File: src/rtl/scan_decoder.sv
// Registered select-to-one-hot decoder with handshaked direct mode
// and an autonomous scanning mode with dwell and blanking.
module scan_decoder #(
  parameter int SEL_W      = 3,
  parameter int DWELL_W    = 8,
  parameter int BLANK_CYC  = 1,
  parameter int ACTIVE_LOW = 0,
  localparam int OUT_W     = 2 ** SEL_W
) (
  input  logic               clk,
  input  logic               rst,
  input  logic               en,
  input  logic               mode,
  input  logic [SEL_W-1:0]   sel,
  input  logic               sel_valid,
  output logic               sel_ready,
  input  logic [DWELL_W-1:0] dwell,
  output logic [OUT_W-1:0]   X,
  output logic [SEL_W-1:0]   idx,
  output logic               wrap
);

  localparam int BW = (BLANK_CYC > 1) ? $clog2(BLANK_CYC) : 1;
  localparam logic [BW-1:0] BLAST =
    BW'((BLANK_CYC > 0) ? BLANK_CYC - 1 : 0);
  localparam logic [OUT_W-1:0] BLANK =
    (ACTIVE_LOW != 0) ? {OUT_W{1'b1}} : {OUT_W{1'b0}};

  typedef enum logic [1:0] {
    S_IDLE,
    S_DIRECT,
    S_SCAN_ON,
    S_SCAN_BLANK
  } state_t;

  state_t             r_state;
  logic [OUT_W-1:0]   r_x;
  logic [SEL_W-1:0]   r_idx;
  logic               r_wrap;
  logic [DWELL_W-1:0] r_dcnt;
  logic [DWELL_W-1:0] r_dwell;
  logic [BW-1:0]      r_bcnt;

  logic [SEL_W-1:0]   w_nidx;
  logic               w_xfer;
  logic               w_step_end;
  logic               w_blank_end;

  // XOR with the blank pattern applies output polarity
  function automatic logic [OUT_W-1:0] f_pat(
    input logic [SEL_W-1:0] n
  );
    logic [OUT_W-1:0] v;
    v    = '0;
    v[n] = 1'b1;
    return v ^ BLANK;
  endfunction

  assign sel_ready   = en & ~mode & (r_state == S_DIRECT);
  assign w_xfer      = sel_valid & sel_ready;
  assign w_nidx      = r_idx + 1'b1;
  assign w_step_end  = (r_dcnt == r_dwell);
  assign w_blank_end = (r_bcnt == BLAST);

  always_ff @(posedge clk or posedge rst) begin
    if (rst) begin
      r_state <= S_IDLE;
      r_x     <= BLANK;
      r_idx   <= '0;
      r_wrap  <= 1'b0;
      r_dcnt  <= '0;
      r_dwell <= '0;
      r_bcnt  <= '0;
    end else begin
      r_wrap <= 1'b0;
      if (!en) begin
        r_state <= S_IDLE;
        r_x     <= BLANK;
        r_dcnt  <= '0;
        r_bcnt  <= '0;
      end else begin
        unique case (r_state)
          S_IDLE, S_DIRECT: begin
            if (mode) begin
              r_state <= S_SCAN_ON;
              r_idx   <= '0;
              r_x     <= f_pat('0);
              r_dwell <= dwell;
              r_dcnt  <= '0;
            end else if (r_state == S_IDLE) begin
              r_state <= S_DIRECT;
            end else if (w_xfer) begin
              r_x   <= f_pat(sel);
              r_idx <= sel;
            end
          end
          S_SCAN_ON: begin
            if (!mode) begin
              r_state <= S_DIRECT;
              r_x     <= BLANK;
              r_dcnt  <= '0;
            end else if (!w_step_end) begin
              r_dcnt <= r_dcnt + 1'b1;
            end else if (BLANK_CYC != 0) begin
              r_state <= S_SCAN_BLANK;
              r_x     <= BLANK;
              r_bcnt  <= '0;
            end else begin
              r_idx   <= w_nidx;
              r_x     <= f_pat(w_nidx);
              r_wrap  <= (w_nidx == '0);
              r_dwell <= dwell;
              r_dcnt  <= '0;
            end
          end
          S_SCAN_BLANK: begin
            if (!mode) begin
              r_state <= S_DIRECT;
              r_x     <= BLANK;
              r_bcnt  <= '0;
            end else if (!w_blank_end) begin
              r_bcnt <= r_bcnt + 1'b1;
            end else begin
              r_state <= S_SCAN_ON;
              r_idx   <= w_nidx;
              r_x     <= f_pat(w_nidx);
              r_wrap  <= (w_nidx == '0);
              r_dwell <= dwell;
              r_dcnt  <= '0;
              r_bcnt  <= '0;
            end
          end
          default: r_state <= S_IDLE;
        endcase
      end
    end
  end

  assign X    = r_x;
  assign idx  = r_idx;
  assign wrap = r_wrap;

endmodule

File: config.mk
export PLATFORM = asap7
export DESIGN_NAME = scan_decoder
export DESIGN_NICKNAME = d
export VERILOG_FILES = /design/src/rtl/scan_decoder.sv
export SDC_FILE = /design/constraint.sdc
export NUM_CORES = 1
export LEC_CHECK = 0
export CAP_MARGIN = 20
export CORE_MARGIN = 1
export CORE_UTILIZATION = 45
export CORNER = BC
export CTS_CLUSTER_DIAMETER = 20
export DETAILED_ROUTE_END_ITERATION = 7
export DONT_BUFFER_PORTS = 1
export HOLD_SLACK_MARGIN = 5.0
export PLACE_DENSITY = 0.61
export SLEW_MARGIN = 20
export SYNTH_ARGS = -nofsm -noshare
export SYNTH_HDL_FRONTEND = slang
export SYNTH_SLANG_ARGS = --single-unit
File: constraint.sdc
# times in ps, capacitances in fF
create_clock -name clk -period 380 [get_ports clk]
set_input_delay 0 -clock clk [delete_from_list [all_inputs] [get_ports clk]]
set_output_delay 0 -clock clk [all_outputs]
set_load 1 [all_outputs]
File: asap7_excerpts/config.mk
# From asap7/config.mk (excerpt)
# A value set with ?= is a default, which the design's own settings replace.
export DONT_USE_CELLS          = *x1p*_ASAP7* *xp*_ASAP7*
export DONT_USE_CELLS          += SDF* ICG*
export IO_PLACER_H             ?= M4
export IO_PLACER_V             ?= M5
export MIN_ROUTING_LAYER       ?= M2
export MIN_CLK_ROUTING_LAYER   ?= M4
export MAX_ROUTING_LAYER       ?= M7
File: asap7_excerpts/tech.lef
# From asap7/lef/asap7_tech_1x_201209.lef (excerpt)
LAYER M1
  TYPE ROUTING ;
  DIRECTION VERTICAL ;
  PITCH 0.036 ;
  WIDTH 0.018 ;
END M1
LAYER M2
  TYPE ROUTING ;
  DIRECTION HORIZONTAL ;
  WIDTH 0.018 ;
  PITCH 0.045 0.036 ;
END M2
LAYER M3
  TYPE ROUTING ;
  DIRECTION VERTICAL ;
  PITCH 0.036 ;
  WIDTH 0.018 ;
END M3
LAYER M4
  TYPE ROUTING ;
  DIRECTION HORIZONTAL ;
  PITCH 0.048 ;
  WIDTH 0.024 ;
END M4
LAYER M5
  TYPE ROUTING ;
  DIRECTION VERTICAL ;
  PITCH 0.048 ;
  WIDTH 0.024 ;
END M5
LAYER M6
  TYPE ROUTING ;
  DIRECTION HORIZONTAL ;
  PITCH 0.064 ;
  WIDTH 0.032 ;
END M6
LAYER M7
  TYPE ROUTING ;
  DIRECTION VERTICAL ;
  PITCH 0.064 ;
  WIDTH 0.032 ;
  TYPE ROUTING ;
  DIRECTION VERTICAL ;
END M7
# From asap7/lef/asap7sc7p5t_28_R_1x_220121a.lef (excerpt)
SITE asap7sc7p5t
  CLASS CORE ;
  SIZE 0.054 BY 0.270 ;
END asap7sc7p5t
File: asap7_excerpts/setRC.tcl
# From asap7/setRC.tcl (excerpt)
# Resistance in kohm and capacitance in fF, per um of wire. Final timing uses extracted values instead.
set_layer_rc -layer M2 -resistance 4.62311E-02 -capacitance 1.84542E-01
set_layer_rc -layer M3 -resistance 3.63251E-02 -capacitance 1.53955E-01
set_layer_rc -layer M4 -resistance 2.03083E-02 -capacitance 1.89434E-01
set_layer_rc -layer M5 -resistance 1.93005E-02 -capacitance 1.71593E-01
set_layer_rc -layer M6 -resistance 1.18619E-02 -capacitance 1.76146E-01
set_layer_rc -layer M7 -resistance 1.25311E-02 -capacitance 1.47030E-01
set_wire_rc -signal -resistance 3.23151E-02 -capacitance 1.73323E-01
set_wire_rc -clock -resistance 5.13971E-02 -capacitance 1.44549E-01
File: asap7_excerpts/cells.lib
/* Excerpt of the cell library that the flow read, with its values unchanged. It holds, for a
   selection of cell families, the type with the most total area after synthesis (run 1). Some cells
   of the worst setup path after synthesis (run 1) are included. Some of that path's arcs have their
   delay table, in full. Of an arc's conditions, only those that set its delay on the path are kept.
   The other tables are samples, cut to their first index points. Units and nominal conditions, the
   same in each file, are given once. Everything else is left out. */
/* asap7/lib/NLDM/asap7sc7p5t_AO_RVT_FF_nldm_211120.lib.gz */
library (asap7sc7p5t_AO_RVT_FF_nldm_211120) {
  delay_model : table_lookup;
  capacitive_load_unit (1,ff);
  leakage_power_unit : "1pW";
  time_unit : "1ps";
  voltage_unit : "1V";
  nom_temperature : 0;
  nom_voltage : 0.77;
  operating_conditions (PVT_0P77V_0C) {
    process : 1;
    temperature : 0;
    voltage : 0.77;
  }
  power_lut_template (power_template_7x7_x1) {
    variable_1 : input_transition_time;
    variable_2 : total_output_net_capacitance;
  }
  cell (AO21x1_ASAP7_75t_R) {
    area : 0.08748;
    leakage_power () {
      value : 82.0151;
    }
    pin (Y) {
      direction : output;
      function : "(A1 * A2) + (B)";
      internal_power () {
        related_pin : "B";
        when : "(!A1 * !A2)";
        rise_power (power_template_7x7_x1) {
          index_1 ("5, 10");
          index_2 ("0.72, 1.44, 2.88");
          values ( \
            "0.124563, 0.130423, 0.135505", \
            "0.118582, 0.123404, 0.128664" \
          );
        }
      }
    }
    pin (A1) {
      direction : input;
      capacitance : 0.620008;
      rise_capacitance : 0.620008;
      fall_capacitance : 0.611597;
    }
    pin (A2) {
      direction : input;
      capacitance : 0.634173;
      rise_capacitance : 0.634173;
      fall_capacitance : 0.634001;
    }
    pin (B) {
      direction : input;
      capacitance : 0.634463;
      rise_capacitance : 0.626818;
      fall_capacitance : 0.634463;
    }
  }
}
/* asap7/lib/NLDM/asap7sc7p5t_INVBUF_RVT_FF_nldm_220122.lib.gz */
library (asap7sc7p5t_INVBUF_RVT_FF_nldm_211120) {
  cell (INVx1_ASAP7_75t_R) {
    area : 0.04374;
    leakage_power () {
      value : 32.6162;
    }
    pin (Y) {
      direction : output;
      function : "!A";
    }
    pin (A) {
      direction : input;
      capacitance : 0.683716;
      rise_capacitance : 0.683678;
      fall_capacitance : 0.683716;
    }
  }
}
/* asap7/lib/NLDM/asap7sc7p5t_SIMPLE_RVT_FF_nldm_211120.lib.gz */
library (asap7sc7p5t_SIMPLE_RVT_FF_nldm_250407) {
  lu_table_template (delay_template_7x7) {
    variable_1 : input_net_transition;
    variable_2 : total_output_net_capacitance;
  }
  cell (NAND2x1_ASAP7_75t_R) {
    area : 0.08748;
    cell_leakage_power : 73.0228;
    leakage_power () {
      value : 73.0228;
    }
    pin (Y) {
      direction : output;
      function : "(!A) + (!B)";
      timing () {
        related_pin : "A";
        timing_sense : negative_unate;
        timing_type : combinational;
        cell_rise (delay_template_7x7) {
          index_1 ("5, 10, 20, 40, 80, 160, 320");
          index_2 ("0.72, 1.44, 2.88, 5.76, 11.52, 23.04, 46.08");
          values ( \
            "7.75494, 9.7572, 13.6493, 21.2951, 36.4812, 66.7706, 127.311", \
            "9.39398, 11.4082, 15.3268, 23.0008, 38.2052, 68.507, 129.047", \
            "12.2943, 14.6909, 18.764, 26.4519, 41.6977, 72.0438, 132.584", \
            "16.4925, 19.5726, 24.8797, 33.49, 48.736, 79.0879, 139.679", \
            "22.6271, 26.6672, 33.6571, 44.9163, 62.784, 93.2773, 153.858", \
            "31.9254, 37.2873, 46.4897, 61.2265, 84.8613, 121.191, 182.38", \
            "47.13, 54.009, 65.6682, 85.2453, 116.418, 164.373, 238.201" \
          );
        }
      }
    }
    pin (A) {
      direction : input;
      capacitance : 1.07898;
      rise_capacitance : 1.07898;
      fall_capacitance : 1.04531;
    }
    pin (B) {
      direction : input;
      capacitance : 1.08055;
      rise_capacitance : 1.07894;
      fall_capacitance : 1.08055;
    }
  }
  cell (OR4x1_ASAP7_75t_R) {
    area : 0.10206;
    pin (Y) {
      direction : output;
      function : "(A) + (B) + (C) + (D)";
      timing () {
        related_pin : "D";
        timing_sense : positive_unate;
        timing_type : combinational;
        cell_fall (delay_template_7x7) {
          index_1 ("5, 10, 20, 40, 80, 160, 320");
          index_2 ("0.72, 1.44, 2.88, 5.76, 11.52, 23.04, 46.08");
          values ( \
            "25.4774, 28.3551, 33.0621, 40.9857, 55.1036, 82.0395, 135.341", \
            "26.2724, 29.148, 33.85, 41.7729, 55.8902, 82.8226, 136.125", \
            "27.7786, 30.6621, 35.3639, 43.2724, 57.4055, 84.3501, 137.654", \
            "30.1552, 33.0999, 37.8695, 45.8455, 59.9948, 86.9274, 140.229", \
            "33.5614, 36.5843, 41.473, 49.6212, 63.9987, 91.0379, 144.367", \
            "39.403, 42.5948, 47.7187, 56.1561, 70.6351, 97.8213, 151.307", \
            "50.4451, 53.9127, 59.4377, 68.282, 83.3181, 110.779, 164.325" \
          );
        }
      }
    }
    pin (A) {
      direction : input;
      capacitance : 0.65693;
      rise_capacitance : 0.65693;
      fall_capacitance : 0.65538;
    }
    pin (B) {
      direction : input;
      capacitance : 0.613645;
      rise_capacitance : 0.602144;
      fall_capacitance : 0.613645;
    }
    pin (C) {
      direction : input;
      capacitance : 0.612334;
      rise_capacitance : 0.599666;
      fall_capacitance : 0.612334;
    }
    pin (D) {
      direction : input;
      capacitance : 0.630443;
      rise_capacitance : 0.61667;
      fall_capacitance : 0.630443;
    }
  }
  cell (XNOR2x2_ASAP7_75t_R) {
    area : 0.16038;
    pin (Y) {
      direction : output;
      function : "(A * B) + (!A * !B)";
      timing () {
        related_pin : "A";
        timing_sense : negative_unate;
        timing_type : combinational;
        when : "!B";
        cell_fall (delay_template_7x7) {
          index_1 ("5, 10, 20, 40, 80, 160, 320");
          index_2 ("1.44, 2.88, 5.76, 11.52, 23.04, 46.08, 92.16");
          values ( \
            "24.3923, 26.9705, 31.2209, 38.5951, 52.3085, 79.1739, 132.686", \
            "25.8455, 28.4222, 32.6686, 40.0431, 53.757, 80.6334, 134.165", \
            "28.2334, 30.7988, 35.0457, 42.4132, 56.1296, 83.0013, 136.508", \
            "31.4746, 34.0404, 38.2794, 45.6578, 59.3704, 86.2208, 139.728", \
            "35.9253, 38.4857, 42.7374, 50.1081, 63.826, 90.6592, 144.152", \
            "41.8263, 44.3964, 48.6466, 56.0365, 69.7574, 96.5921, 150.071", \
            "49.7777, 52.2602, 56.5202, 63.9578, 77.6851, 104.574, 158.075" \
          );
        }
      }
    }
    pin (A) {
      direction : input;
      capacitance : 1.08224;
      rise_capacitance : 1.07583;
      fall_capacitance : 1.08224;
    }
    pin (B) {
      direction : input;
      capacitance : 1.01434;
      rise_capacitance : 1.01434;
      fall_capacitance : 0.918217;
    }
  }
}
/* asap7/lib/NLDM/asap7sc7p5t_SEQ_RVT_FF_nldm_220123.lib */
library (asap7sc7p5t_SEQ_RVT_FF_nldm_220123) {
  power_lut_template (passive_power_template_7x1) {
    variable_1 : input_transition_time;
  }
  cell (DFFASRHQNx1_ASAP7_75t_R) {
    area : 0.37908;
    leakage_power () {
      value : 190.671;
    }
    pin (QN) {
      direction : output;
      function : "IQN";
    }
    pin (CLK) {
      direction : input;
      capacitance : 0.503152;
      rise_capacitance : 0.503152;
      fall_capacitance : 0.502958;
      internal_power () {
        when : "(!D * !RESETN * !SETN * !QN)";
        rise_power (passive_power_template_7x1) {
          index_1 ("5, 10");
          values ( \
            "0.3345, 0.32966" \
          );
        }
      }
    }
    pin (D) {
      direction : input;
      capacitance : 0.623429;
      rise_capacitance : 0.623429;
      fall_capacitance : 0.620511;
    }
    pin (RESETN) {
      direction : input;
      capacitance : 0.802909;
      rise_capacitance : 0.802909;
      fall_capacitance : 0.800303;
    }
    pin (SETN) {
      direction : input;
      capacitance : 1.16446;
      rise_capacitance : 1.16211;
      fall_capacitance : 1.16446;
    }
    ff (IQN,IQNN) {
      clear : "!SETN";
      clocked_on : "CLK";
      next_state : "!D";
      preset : "!RESETN";
    }
  }
}
## Yosys cells after proc, flatten, opt, wreduce, memory -nomap -nowiden

Cells that the tools add are included.

- Add/subtract/negate cells: 3
- Magnitude comparators: 4
- Eq/ne operators: 21
- Multiplexer cells: 48
- Bitwise logic cells: 4
- Reductions and logical operators: 12

Operators with widths:

| kind | count |
|---|---|
| $mux W8 | 17 |
| $pmux W8 S3 | 2 |
| $ne A4 B4 Y1 const B | 6 |
| $ne A3 B3 Y1 const B | 7 |
| $pmux W8 S2 | 1 |
| $mux W3 | 5 |
| $mux W2 | 7 |
| $mux W1 | 11 |
| $add A8 B1 Y8 const B | 1 |
| $eq A8 B8 Y1 | 1 |
| $lt A3 B4 Y1 const B | 2 |
| $reduce_and A4 Y1 | 2 |
| $demux W1 S3 | 2 |
| $ge A3 B1 Y1 const B | 2 |
| $ne A2 B2 Y1 const B | 3 |
| $pmux W2 S3 | 1 |
| $pmux W3 S2 | 1 |
| $reduce_and A3 Y1 | 2 |
| $reduce_and A6 Y1 | 1 |
| $reduce_and A5 Y1 | 1 |
| $eq A2 B2 Y1 const B | 2 |
| $add A3 B1 Y3 const B | 1 |
| $and A1 B1 Y1 | 3 |
| $logic_not A3 Y1 | 1 |
| 9 further kinds | 10 |

- Register bits: 31
- Input port bits: 16
- Word-level logic and storage cells: 99

## Depth between registers and ports, before layout

Gate-level depths: netlist (run 1).

- Depth in word-level cells: 9
- Depth in mapped cells: 7
- Mapped depth without buffers: 5

## Worst setup path after synthesis (run 1)

Ideal clock, no wire load.

- Kind: register to register
- Start point: register r_dcnt[5]
- End point: register r_dcnt[3]
- Library setup time: 15.0 ps
- Data arrival time: 169.0 ps
- Required time: 365.0 ps
- Setup slack: 196.1 ps
- Cell stages (with the launch flop): 7
- Cell sequence: DFFASRHQNx1 XNOR2x2 AND4x1 AO21x1 BUFx6f OR4x1 NAND2x1

- Word-level cells in the longest chain between the ends: 3

Ends and longest elaborated chain:

| element | RTL line | RTL |
|---|---|---|
| start, declared | 40 | `logic [DWELL_W-1:0] r_dcnt;` |
| start signal, assigned | 103 | `r_dcnt <= r_dcnt + 1'b1;` |
| $eq A8 B8 Y1 | 62 | `assign w_step_end = (r_dcnt == r_dwell);` |
| $ne A4 B4 Y1 (no source line) | -- |  |
| $reduce_and A4 Y1 (no source line) | -- |  |

Every way passes these cells.
A chain may end at the register's enable or synchronous reset.

## Final worst setup path (run 1)

- Start point: register r_state[1]
- End point: register r_dwell[3]

- Word-level cells in the longest chain between the ends: 4
- Elaborated cells on any way between the ends: 10
- Classes of those cells: eq/ne: 5; mux: 1; reduce/logical: 4

Ends and longest elaborated chain:

| element | RTL line | RTL |
|---|---|---|
| start, declared | 36 | `state_t r_state;` |
| start signal, assigned | 67 | `r_state <= S_IDLE;` |
| start signal, assigned | 77 | `r_state <= S_IDLE;` |
| start signal, assigned | 85 | `r_state <= S_SCAN_ON;` |
| $eq A2 B1 Y1 / $logic_not A2 Y1 (equally long branches) | 82 | `unique case (r_state)` |
| $reduce_or A2 Y1 | 82 |  |
| $ne A2 B2 Y1 (no source line) / $reduce_bool A2 Y1 (equally long branches) | -- |  |
| $reduce_and A5 Y1 (no source line) | -- |  |
| end signal, assigned | 88 | `r_dwell <= dwell;` |
| end signal, assigned | 112 | `r_dwell <= dwell;` |
| end signal, assigned | 128 | `r_dwell <= dwell;` |
| end, declared | 41 | `logic [DWELL_W-1:0] r_dwell;` |

Parallel ways exist; a longest one is shown, timed or not.

## Use of the excerpt's cells after synthesis (run 1)

Instances and area:

| cell | count | area (um2) |
|---|---|---|
| DFFASRHQNx1 | 30 | 11.372 |
| AO21x1 | 17 | 1.487 |
| INVx1 | 32 | 1.400 |
| NAND2x1 | 15 | 1.312 |
| XNOR2x2 | 8 | 1.283 |
| OR4x1 | 5 | 0.510 |
| types not in the excerpt (31) | 85 | 9.448 |
| all cells | 192 | 26.813 |

## Cell delays on the worst setup path before layout (run 1)

Ideal clock, no wire load.

- Kind: register to register
- Launch clock arrival: 0.0 ps

Arc by arc:

| cell | timing arc | edge in and out | slew at the input (ps) | fanout | output load (fF) | arc delay (ps) |
|---|---|---|---|---|---|---|
| DFFASRHQNx1 | CLK -> QN | rise -> rise | 0.0 | 4 | 3.44 | 46.7 |
| XNOR2x2 | A -> Y | rise -> fall | 30.6 | 1 | 0.62 | 28.5 |
| AND4x1 | D -> Y | fall -> fall | 6.9 | 6 | 4.05 | 20.9 |
| AO21x1 | A1 -> Y | fall -> fall | 22.0 | 1 | 1.33 | 20.9 |
| BUFx6f | A -> Y | fall -> fall | 10.3 | 6 | 5.75 | 15.1 |
| OR4x1 | D -> Y | fall -> fall | 8.3 | 1 | 1.05 | 27.3 |
| NAND2x1 | A -> Y | fall -> rise | 11.6 | 1 | 0.62 | 9.6 |

- Data arrival time: 169.0 ps
- Required time: 365.0 ps
- Setup slack: 196.1 ps

==> results of run 1 <==
Yosys cell counts:
cell and n:
AND4x2_ASAP7_75t_R 1, AO221x1_ASAP7_75t_R 1, BUFx6f_ASAP7_75t_R 2, NOR2x1_ASAP7_75t_R 2, OR3x2_ASAP7_75t_R 1, OR5x1_ASAP7_75t_R 1
OR2x2_ASAP7_75t_R 3, OR3x1_ASAP7_75t_R 7, OA211x2_ASAP7_75t_R 6, AOI21x1_ASAP7_75t_R 3, AO22x1_ASAP7_75t_R 1, AND5x1_ASAP7_75t_R 2
NAND2x1_ASAP7_75t_R 15, INVx3_ASAP7_75t_R 1, AND2x4_ASAP7_75t_R 1, XNOR2x2_ASAP7_75t_R 8, INVx1_ASAP7_75t_R 32, AO33x2_ASAP7_75t_R 3
BUFx2_ASAP7_75t_R 5, OAI22x1_ASAP7_75t_R 6, BUFx4f_ASAP7_75t_R 1, AO22x2_ASAP7_75t_R 3, AND4x1_ASAP7_75t_R 5, AO21x2_ASAP7_75t_R 1
NOR3x1_ASAP7_75t_R 1, XNOR2x1_ASAP7_75t_R 1, OR4x1_ASAP7_75t_R 5, AND3x1_ASAP7_75t_R 5, OA21x2_ASAP7_75t_R 8, AO32x1_ASAP7_75t_R 1
OA33x2_ASAP7_75t_R 4, AOI22x1_ASAP7_75t_R 1, AND2x2_ASAP7_75t_R 6, TIEHIx1_ASAP7_75t_R 1, OA22x2_ASAP7_75t_R 1, DFFASRHQNx1_ASAP7_75t_R 30
AO21x1_ASAP7_75t_R 17
flip-flops by register name (all words and copies together), names as in the netlist:
register and cells:
r_state 2, r_dcnt 8, wrap 1, idx 3, X 8, r_dwell 8
power by group through the flow:
stage	sequential, mW	combinational (mW)	clock, mW
5_1_grt	0.111	0.0824	0.0985
3_5_place_dp	0.112	0.0593	0
4_1_cts	0.110	0.0780	0.0954
2_1_floorplan	0.109	0.0585	0
6_report	0.110	0.0789	0.0936
3_3_place_gp	0.112	0.0589	0
critical path: cells and delay by family (launching register included):
family | cells | cell delay (ps)
compound gates | 2 | 72
buf+inv | 2 | 33
flops | 1 | 71
simple gates | 1 | 21
layer usage:
metal  routed length [µm]  GRT usage
M2                    226      0.172
M3                    263      0.139
M5                     18     0.0220
M6                      0          0
M7                      0          0
M4                     48     0.0228
through the flow:
stage | setup slack, ps | hold WS, ps | util
floorplan | 196 | 4.88 | -
global placement | 177 | 3.14 | 0.499
detailed placement | 173 | 3.12 | 0.499
CTS | 167 | 5.93 | 0.589
global route | 159 | 6.41 | 0.589
finish | 164 | 7.19 | 0.589
final timing paths:
| kind | startpoint | endpoint | slack, ps | depth (start not counted) |
|---|---|---|---|---|
| max | r_state[1]$_DFFE_PP0P_ | r_dwell[3]$_DFFE_PP0P_ | 164 | 5 |
| min | sel_valid | idx[1]$_DFFE_PP0P_ | 7 | 4 |
| max reg2reg | r_state[1]$_DFFE_PP0P_ | r_dwell[3]$_DFFE_PP0P_ | 164 | 5 |
| min reg2reg | X[0]$_DFFE_PP0P_ | X[0]$_DFFE_PP0P_ | 39 | 1 |
| max in group asynchronous | rst | r_dcnt[5]$_DFFE_PP0P_ | 341 | 2 |
| min in group asynchronous | rst | X[5]$_DFFE_PP0P_ | 9 | 2 |
layout make-up:
cell class / instances / area, µm²
tap: 56 / 1.63
clock buffer: 7 / 0.831
fill: 327 / 23.8
multi-input combinational: 120 / 13.2
tie: 30 / 1.31
sequential: 30 / 11.4
inverter: 33 / 1.47
timing repair buffer: 60 / 4.37
cells by family (layout without fill, tap and decap cells):
family / count (synthesis) / count (layout) / synth area share
compound gates: 56 / 56 / 0.241
simple gates: 55 / 55 / 0.195
buf+inv: 41 / 100 / 0.0837
flops: 30 / 30 / 0.424
xor+xnor: 9 / 9 / 0.0544
other cells: 1 / 30 / 0.00163
==> metrics, run 1 <==
post-detailed-route count of antenna-violating nets=0; final worst path period need=216 ps; run status=complete, no violations; placement row count=28; clock slew seen by the registers of the worst setup and hold paths=~21 ps; Leakage=~17 nW; proportion of power drawn by flip-flops and latches=0.389; top post-synthesis cells by area=DFFASRHQNx1_ASAP7_75t_R (42%), AO21x1_ASAP7_75t_R (5.5%), INVx1_ASAP7_75t_R (5.2%); worst slew margin relative to its limit=0.415; clk root buf=BUFx2_ASAP7_75t_R; total clock sinks=30; synthesized instance count=between 150 and 200; number of design rule violations left after detail routing=0; count of final max-slew check failures=0; number of vias after detailed routing=about 2200; first-pass GRT wire length=approximately 910 µm; final count of negative-setup-slack endpoints=0; required time at the worst-slack endpoint=a little over 400 ps; commonest cells after routing, fill and taps aside=BUFx2_ASAP7_75t_R (65), INVx1_ASAP7_75t_R (32), DFFASRHQNx1_ASAP7_75t_R (30), TIEHIx1_ASAP7_75t_R (30), AO21x1_ASAP7_75t_R (17); global placement routability congestion=roughly 0.54; PD cells=roughly 8300 nW/µm²; HPWL after detailed placement=about 380 µm; total net switching power=between 90 and 100 µW; final antenna diode count=0; number of buffers inserted by post-CTS setup repair=0; Die Span X=~9.7 µm; Area growth syn-to-layout=27.4%; Die ar.=between 90 and 100 µm²; YS warnings=1; clock tree from TritonCTS=done; register bit count reported by yosys=30; CP arrival=roughly 240 ps; Power, Total=~280 µW; max capacitance violation total=0; buffer depth of the longest clock path=2; Worst Max-Slew Pin Slew=187 ps; largest voltage drop on the vdd net=between 0.0015 and 0.002 V; share of synthesized area occupied by flip-flops and latches=0.424; ratio of cells with drive above 1 in the final layout=0.407; worst clock skew on the final layout=about 2.9 ps; switching share of power=0.320; clock latency on the worst-skew pair=approximately 36 ps; biggest area consumer among synthesized cells=DFFASRHQNx1_ASAP7_75t_R; max frequency=roughly 4.6 GHz; type of the tightest min-delay check=in2reg; area after detailed placement=between 20 and 30 µm²; critical-path cell list=INVx1, AO21x1, NAND2x1, OA21x2, BUFx2; Remaining Overflow, GRT=0; boundary pin count=29; portion of total power attributed to combinational logic=0.279; final worst-path cycle share=0.568; total wire length=approximately 560 µm; number of global-route vias before repair=between 2000 and 2500; most common cell after layout, fill and taps aside=BUFx2_ASAP7_75t_R; total of cells resized after clock tree synthesis=0; count of input and output buffers=0; height of the die=slightly below 10 µm; Worst setup EP type=flop; mean area per synthesized cell=approximately 0.14 µm²; cell at the slowest stage of the critical path=DFFASRHQNx1_ASAP7_75t_R; largest net degree at the start of global routing=31; Total Neg Setup Slack=0 ps; clock buffers created by TritonCTS=5; Placed Cells incl. Taps=around 270; count of nets after finishing=roughly 300; RSZ-0062 raised after global routing=no; hold violation total from the final report=0; Finished Cell Area=around 34 µm²; number of library cell types mapped by synthesis=37; crit start category=flop; via density per instance=roughly 6.5; highest fanout seen on the critical path=16; total global-route track usage=0.0728; Post-Synthesis Cell Area=26.8 µm²; effective utilization at floorplan=0.463; number of standard cells in the final layout excluding fillers=around 340; share of the synthesized area in the top cell type=0.424; Clk pwr share=0.331; total core area=approximately 58 µm²; hold buffer count at cts=60; initial DRC count=52; Max H-tree Level=2; routed length per instance=1.65 µm; number of iterations in the first detailed-routing pass=3; Internal Power=between 150 and 200 µW; critical path's largest stage delay=around 70 ps; Worst Setup Path Type=reg2reg
Power figures use the tool's default switching activity.
==> run 2, diff against run 1 <==
==> constraint.sdc (replaced) <==
# times in ps, capacitances in fF
create_clock -name clk -period 208 [get_ports clk]
set_input_delay 0 -clock clk [delete_from_list [all_inputs] [get_ports clk]]
set_output_delay 0 -clock clk [all_outputs]
set_load 1 [all_outputs]
==> run 2 against run 1 <==
Effect of this change:
- setup slack worse by 160 ps
- routed wire length up 2.3%
- clock skew up 0.76 ps
- non-clock buffer count up 12
- sequential share of layout area down 1.0 points
- register-to-register slack worse by 160 ps
- cell count up 3.9%
- critical endpoint is now X[2]$_DFFE_PP0P_
- highest routed layer unchanged
==> metrics, run 2 (same netlist as run 1, synthesis figures left out) <==
Leakage=18.1 nW; via density per instance=approximately 6.3; final worst-path cycle share=0.968; Remaining Overflow, GRT=0; fillers=roughly 320; height of the die=9.72 µm; final worst path period need=slightly above 200 ps; ratio of cells with drive above 1 in the final layout=0.433; count of final max-slew check failures=0; Worst Setup Path Type=reg2reg; number of design rule violations left after detail routing=0; count of nets after finishing=308; effective utilization at floorplan=0.463; post-detailed-route count of antenna-violating nets=0; first-pass GRT wire length=a little over 900 µm; critical path's largest stage delay=between 50 and 60 ps; number of vias after detailed routing=around 2200; worst slew margin relative to its limit=0.822; largest net degree at the start of global routing=17; setup slack of the critical path after layout=~6.7 ps; critical-path cell list=XNOR2x2, AND4x1, AO21x1, AND2x4, OAI22x1, BUFx2; clock slew seen by the registers of the worst setup and hold paths=23 ps; commonest cells after routing, fill and taps aside=BUFx2_ASAP7_75t_R (67), INVx1_ASAP7_75t_R (32), DFFASRHQNx1_ASAP7_75t_R (30), TIEHIx1_ASAP7_75t_R (30), AO21x1_ASAP7_75t_R (17); HPWL after detailed placement=roughly 390 µm; final antenna diode count=0; cell type group with the largest total delay on the critical path=flip-flops; run status=complete, no violations; Worst setup EP type=flop; clock buffers created by TritonCTS=5; RSZ-0062 raised after global routing=no; number of buffers and inverters on the critical path=1; PD cells=about 15000 nW/µm²; highest fanout seen on the critical path=6; crit start category=flop; final count of negative-setup-slack endpoints=0; clock tree from TritonCTS=done; required time at the worst-slack endpoint=approximately 230 ps; clk root buf=BUFx2_ASAP7_75t_R; total global-route track usage=0.0735; routed length per instance=1.63 µm; max capacitance violation total=0; clock latency on the worst-skew pair=37 ps; Finished Cell Area=~35 µm²; area after detailed placement=29.6 µm²; worst clock skew on the final layout=about 3.7 ps; number of global-route vias before repair=2041; CP arrival=approximately 230 ps; Area growth syn-to-layout=31.4%; Sequential cell area=~11 µm²; total core area=between 50 and 60 µm²; Worst Max-Slew Pin Slew=56.8 ps; final design utilization=0.608; total clock sinks=30; initial DRC count=85; global placement routability congestion=approximately 0.55; max frequency=4.97 GHz; number of iterations in the first detailed-routing pass=3; count of input and output buffers=0; total wire length=569 µm; buffer depth of the longest clock path=2; most common cell after layout, fill and taps aside=BUFx2_ASAP7_75t_R; hold violation total from the final report=0; Die Span X=~10 µm; Die ar.=about 94 µm²; largest voltage drop on the vdd net=0.00339 V; placement row count=28; Max H-tree Level=2; type of the tightest min-delay check=in2async; cell at the slowest stage of the critical path=DFFASRHQNx1_ASAP7_75t_R; Total Neg Setup Slack=0 ps; pre-CTS setup slack=between 10 and 15 ps; boundary pin count=29; combined area of the multi-input logic cells=13.2 µm²
[run 2: layout make-up]
cell class	count	share of cell area
tie	30	0.0373
inverter	33	0.0418
clock buffer	8	0.0252
sequential	30	0.323
multi-input combinational	120	0.373
timing repair buffer	72	0.153
tap	56	0.0464
[run 2: what timing repair did]
action	in CTS	in global routing
gates resized for setup	0	0
hold buffers	62	0
setup buffers	0	3
setup endpoints to repair	0	2
endpoints found under the hold margin	41	0
[run 2: per-layer routing]
layer | vias up | GRT usage | routed length (µm)
M7 | - | 0 | 0
M6 | 0 | 0 | 0
M5 | 0 | 0.0229 | 18
M4 | 20 | 0.0224 | 45
M3 | 120 | 0.136 | 267
M2 | 1213 | 0.178 | 236
M1 | 846 | - | -
[run 2: where the power goes]
part | switching [mW] | internal, mW
logic | 0.0720 | 0.0849
registers | 0.0221 | 0.175
clock network | 0.0774 | 0.0968
total | 0.172 | 0.357
[run 2: tightest hold or removal path, cell delays in order]
cell,delay [ps]
BUFx2_ASAP7_75t_R,11
BUFx2_ASAP7_75t_R,12
BUFx2_ASAP7_75t_R,12
INVx1_ASAP7_75t_R,7
BUFx3_ASAP7_75t_R,25
[run 2: through the flow]
stage / instances / power [mW] / hold WS [ps]
after CTS: 346 / 0.528 / 5.13
after floorplan: 221 / 0.307 / 4.88
final: 349 / 0.528 / 5.68
after detailed placement: 276 / 0.321 / 4.09
after global routing: 349 / 0.543 / 5.69
after global placement: 276 / 0.320 / 3.69
[run 2: final timing paths]
kind / from / endpoint / slack (ps) / depth (start not counted)
min reg2reg: X[0]$_DFFE_PP0P_ / X[0]$_DFFE_PP0P_ / 39 / 1
min: rst / r_dcnt[2]$_DFFE_PP0P_ / 6 / 5
max: r_dcnt[1]$_DFFE_PP0P_ / X[2]$_DFFE_PP0P_ / 7 / 6
min in group clk: mode / r_dcnt[2]$_DFFE_PP0P_ / 7 / 4
max reg2reg: r_dcnt[1]$_DFFE_PP0P_ / X[2]$_DFFE_PP0P_ / 7 / 6
max in group asynchronous: rst / r_state[1]$_DFFE_PP0P_ / 183 / 5
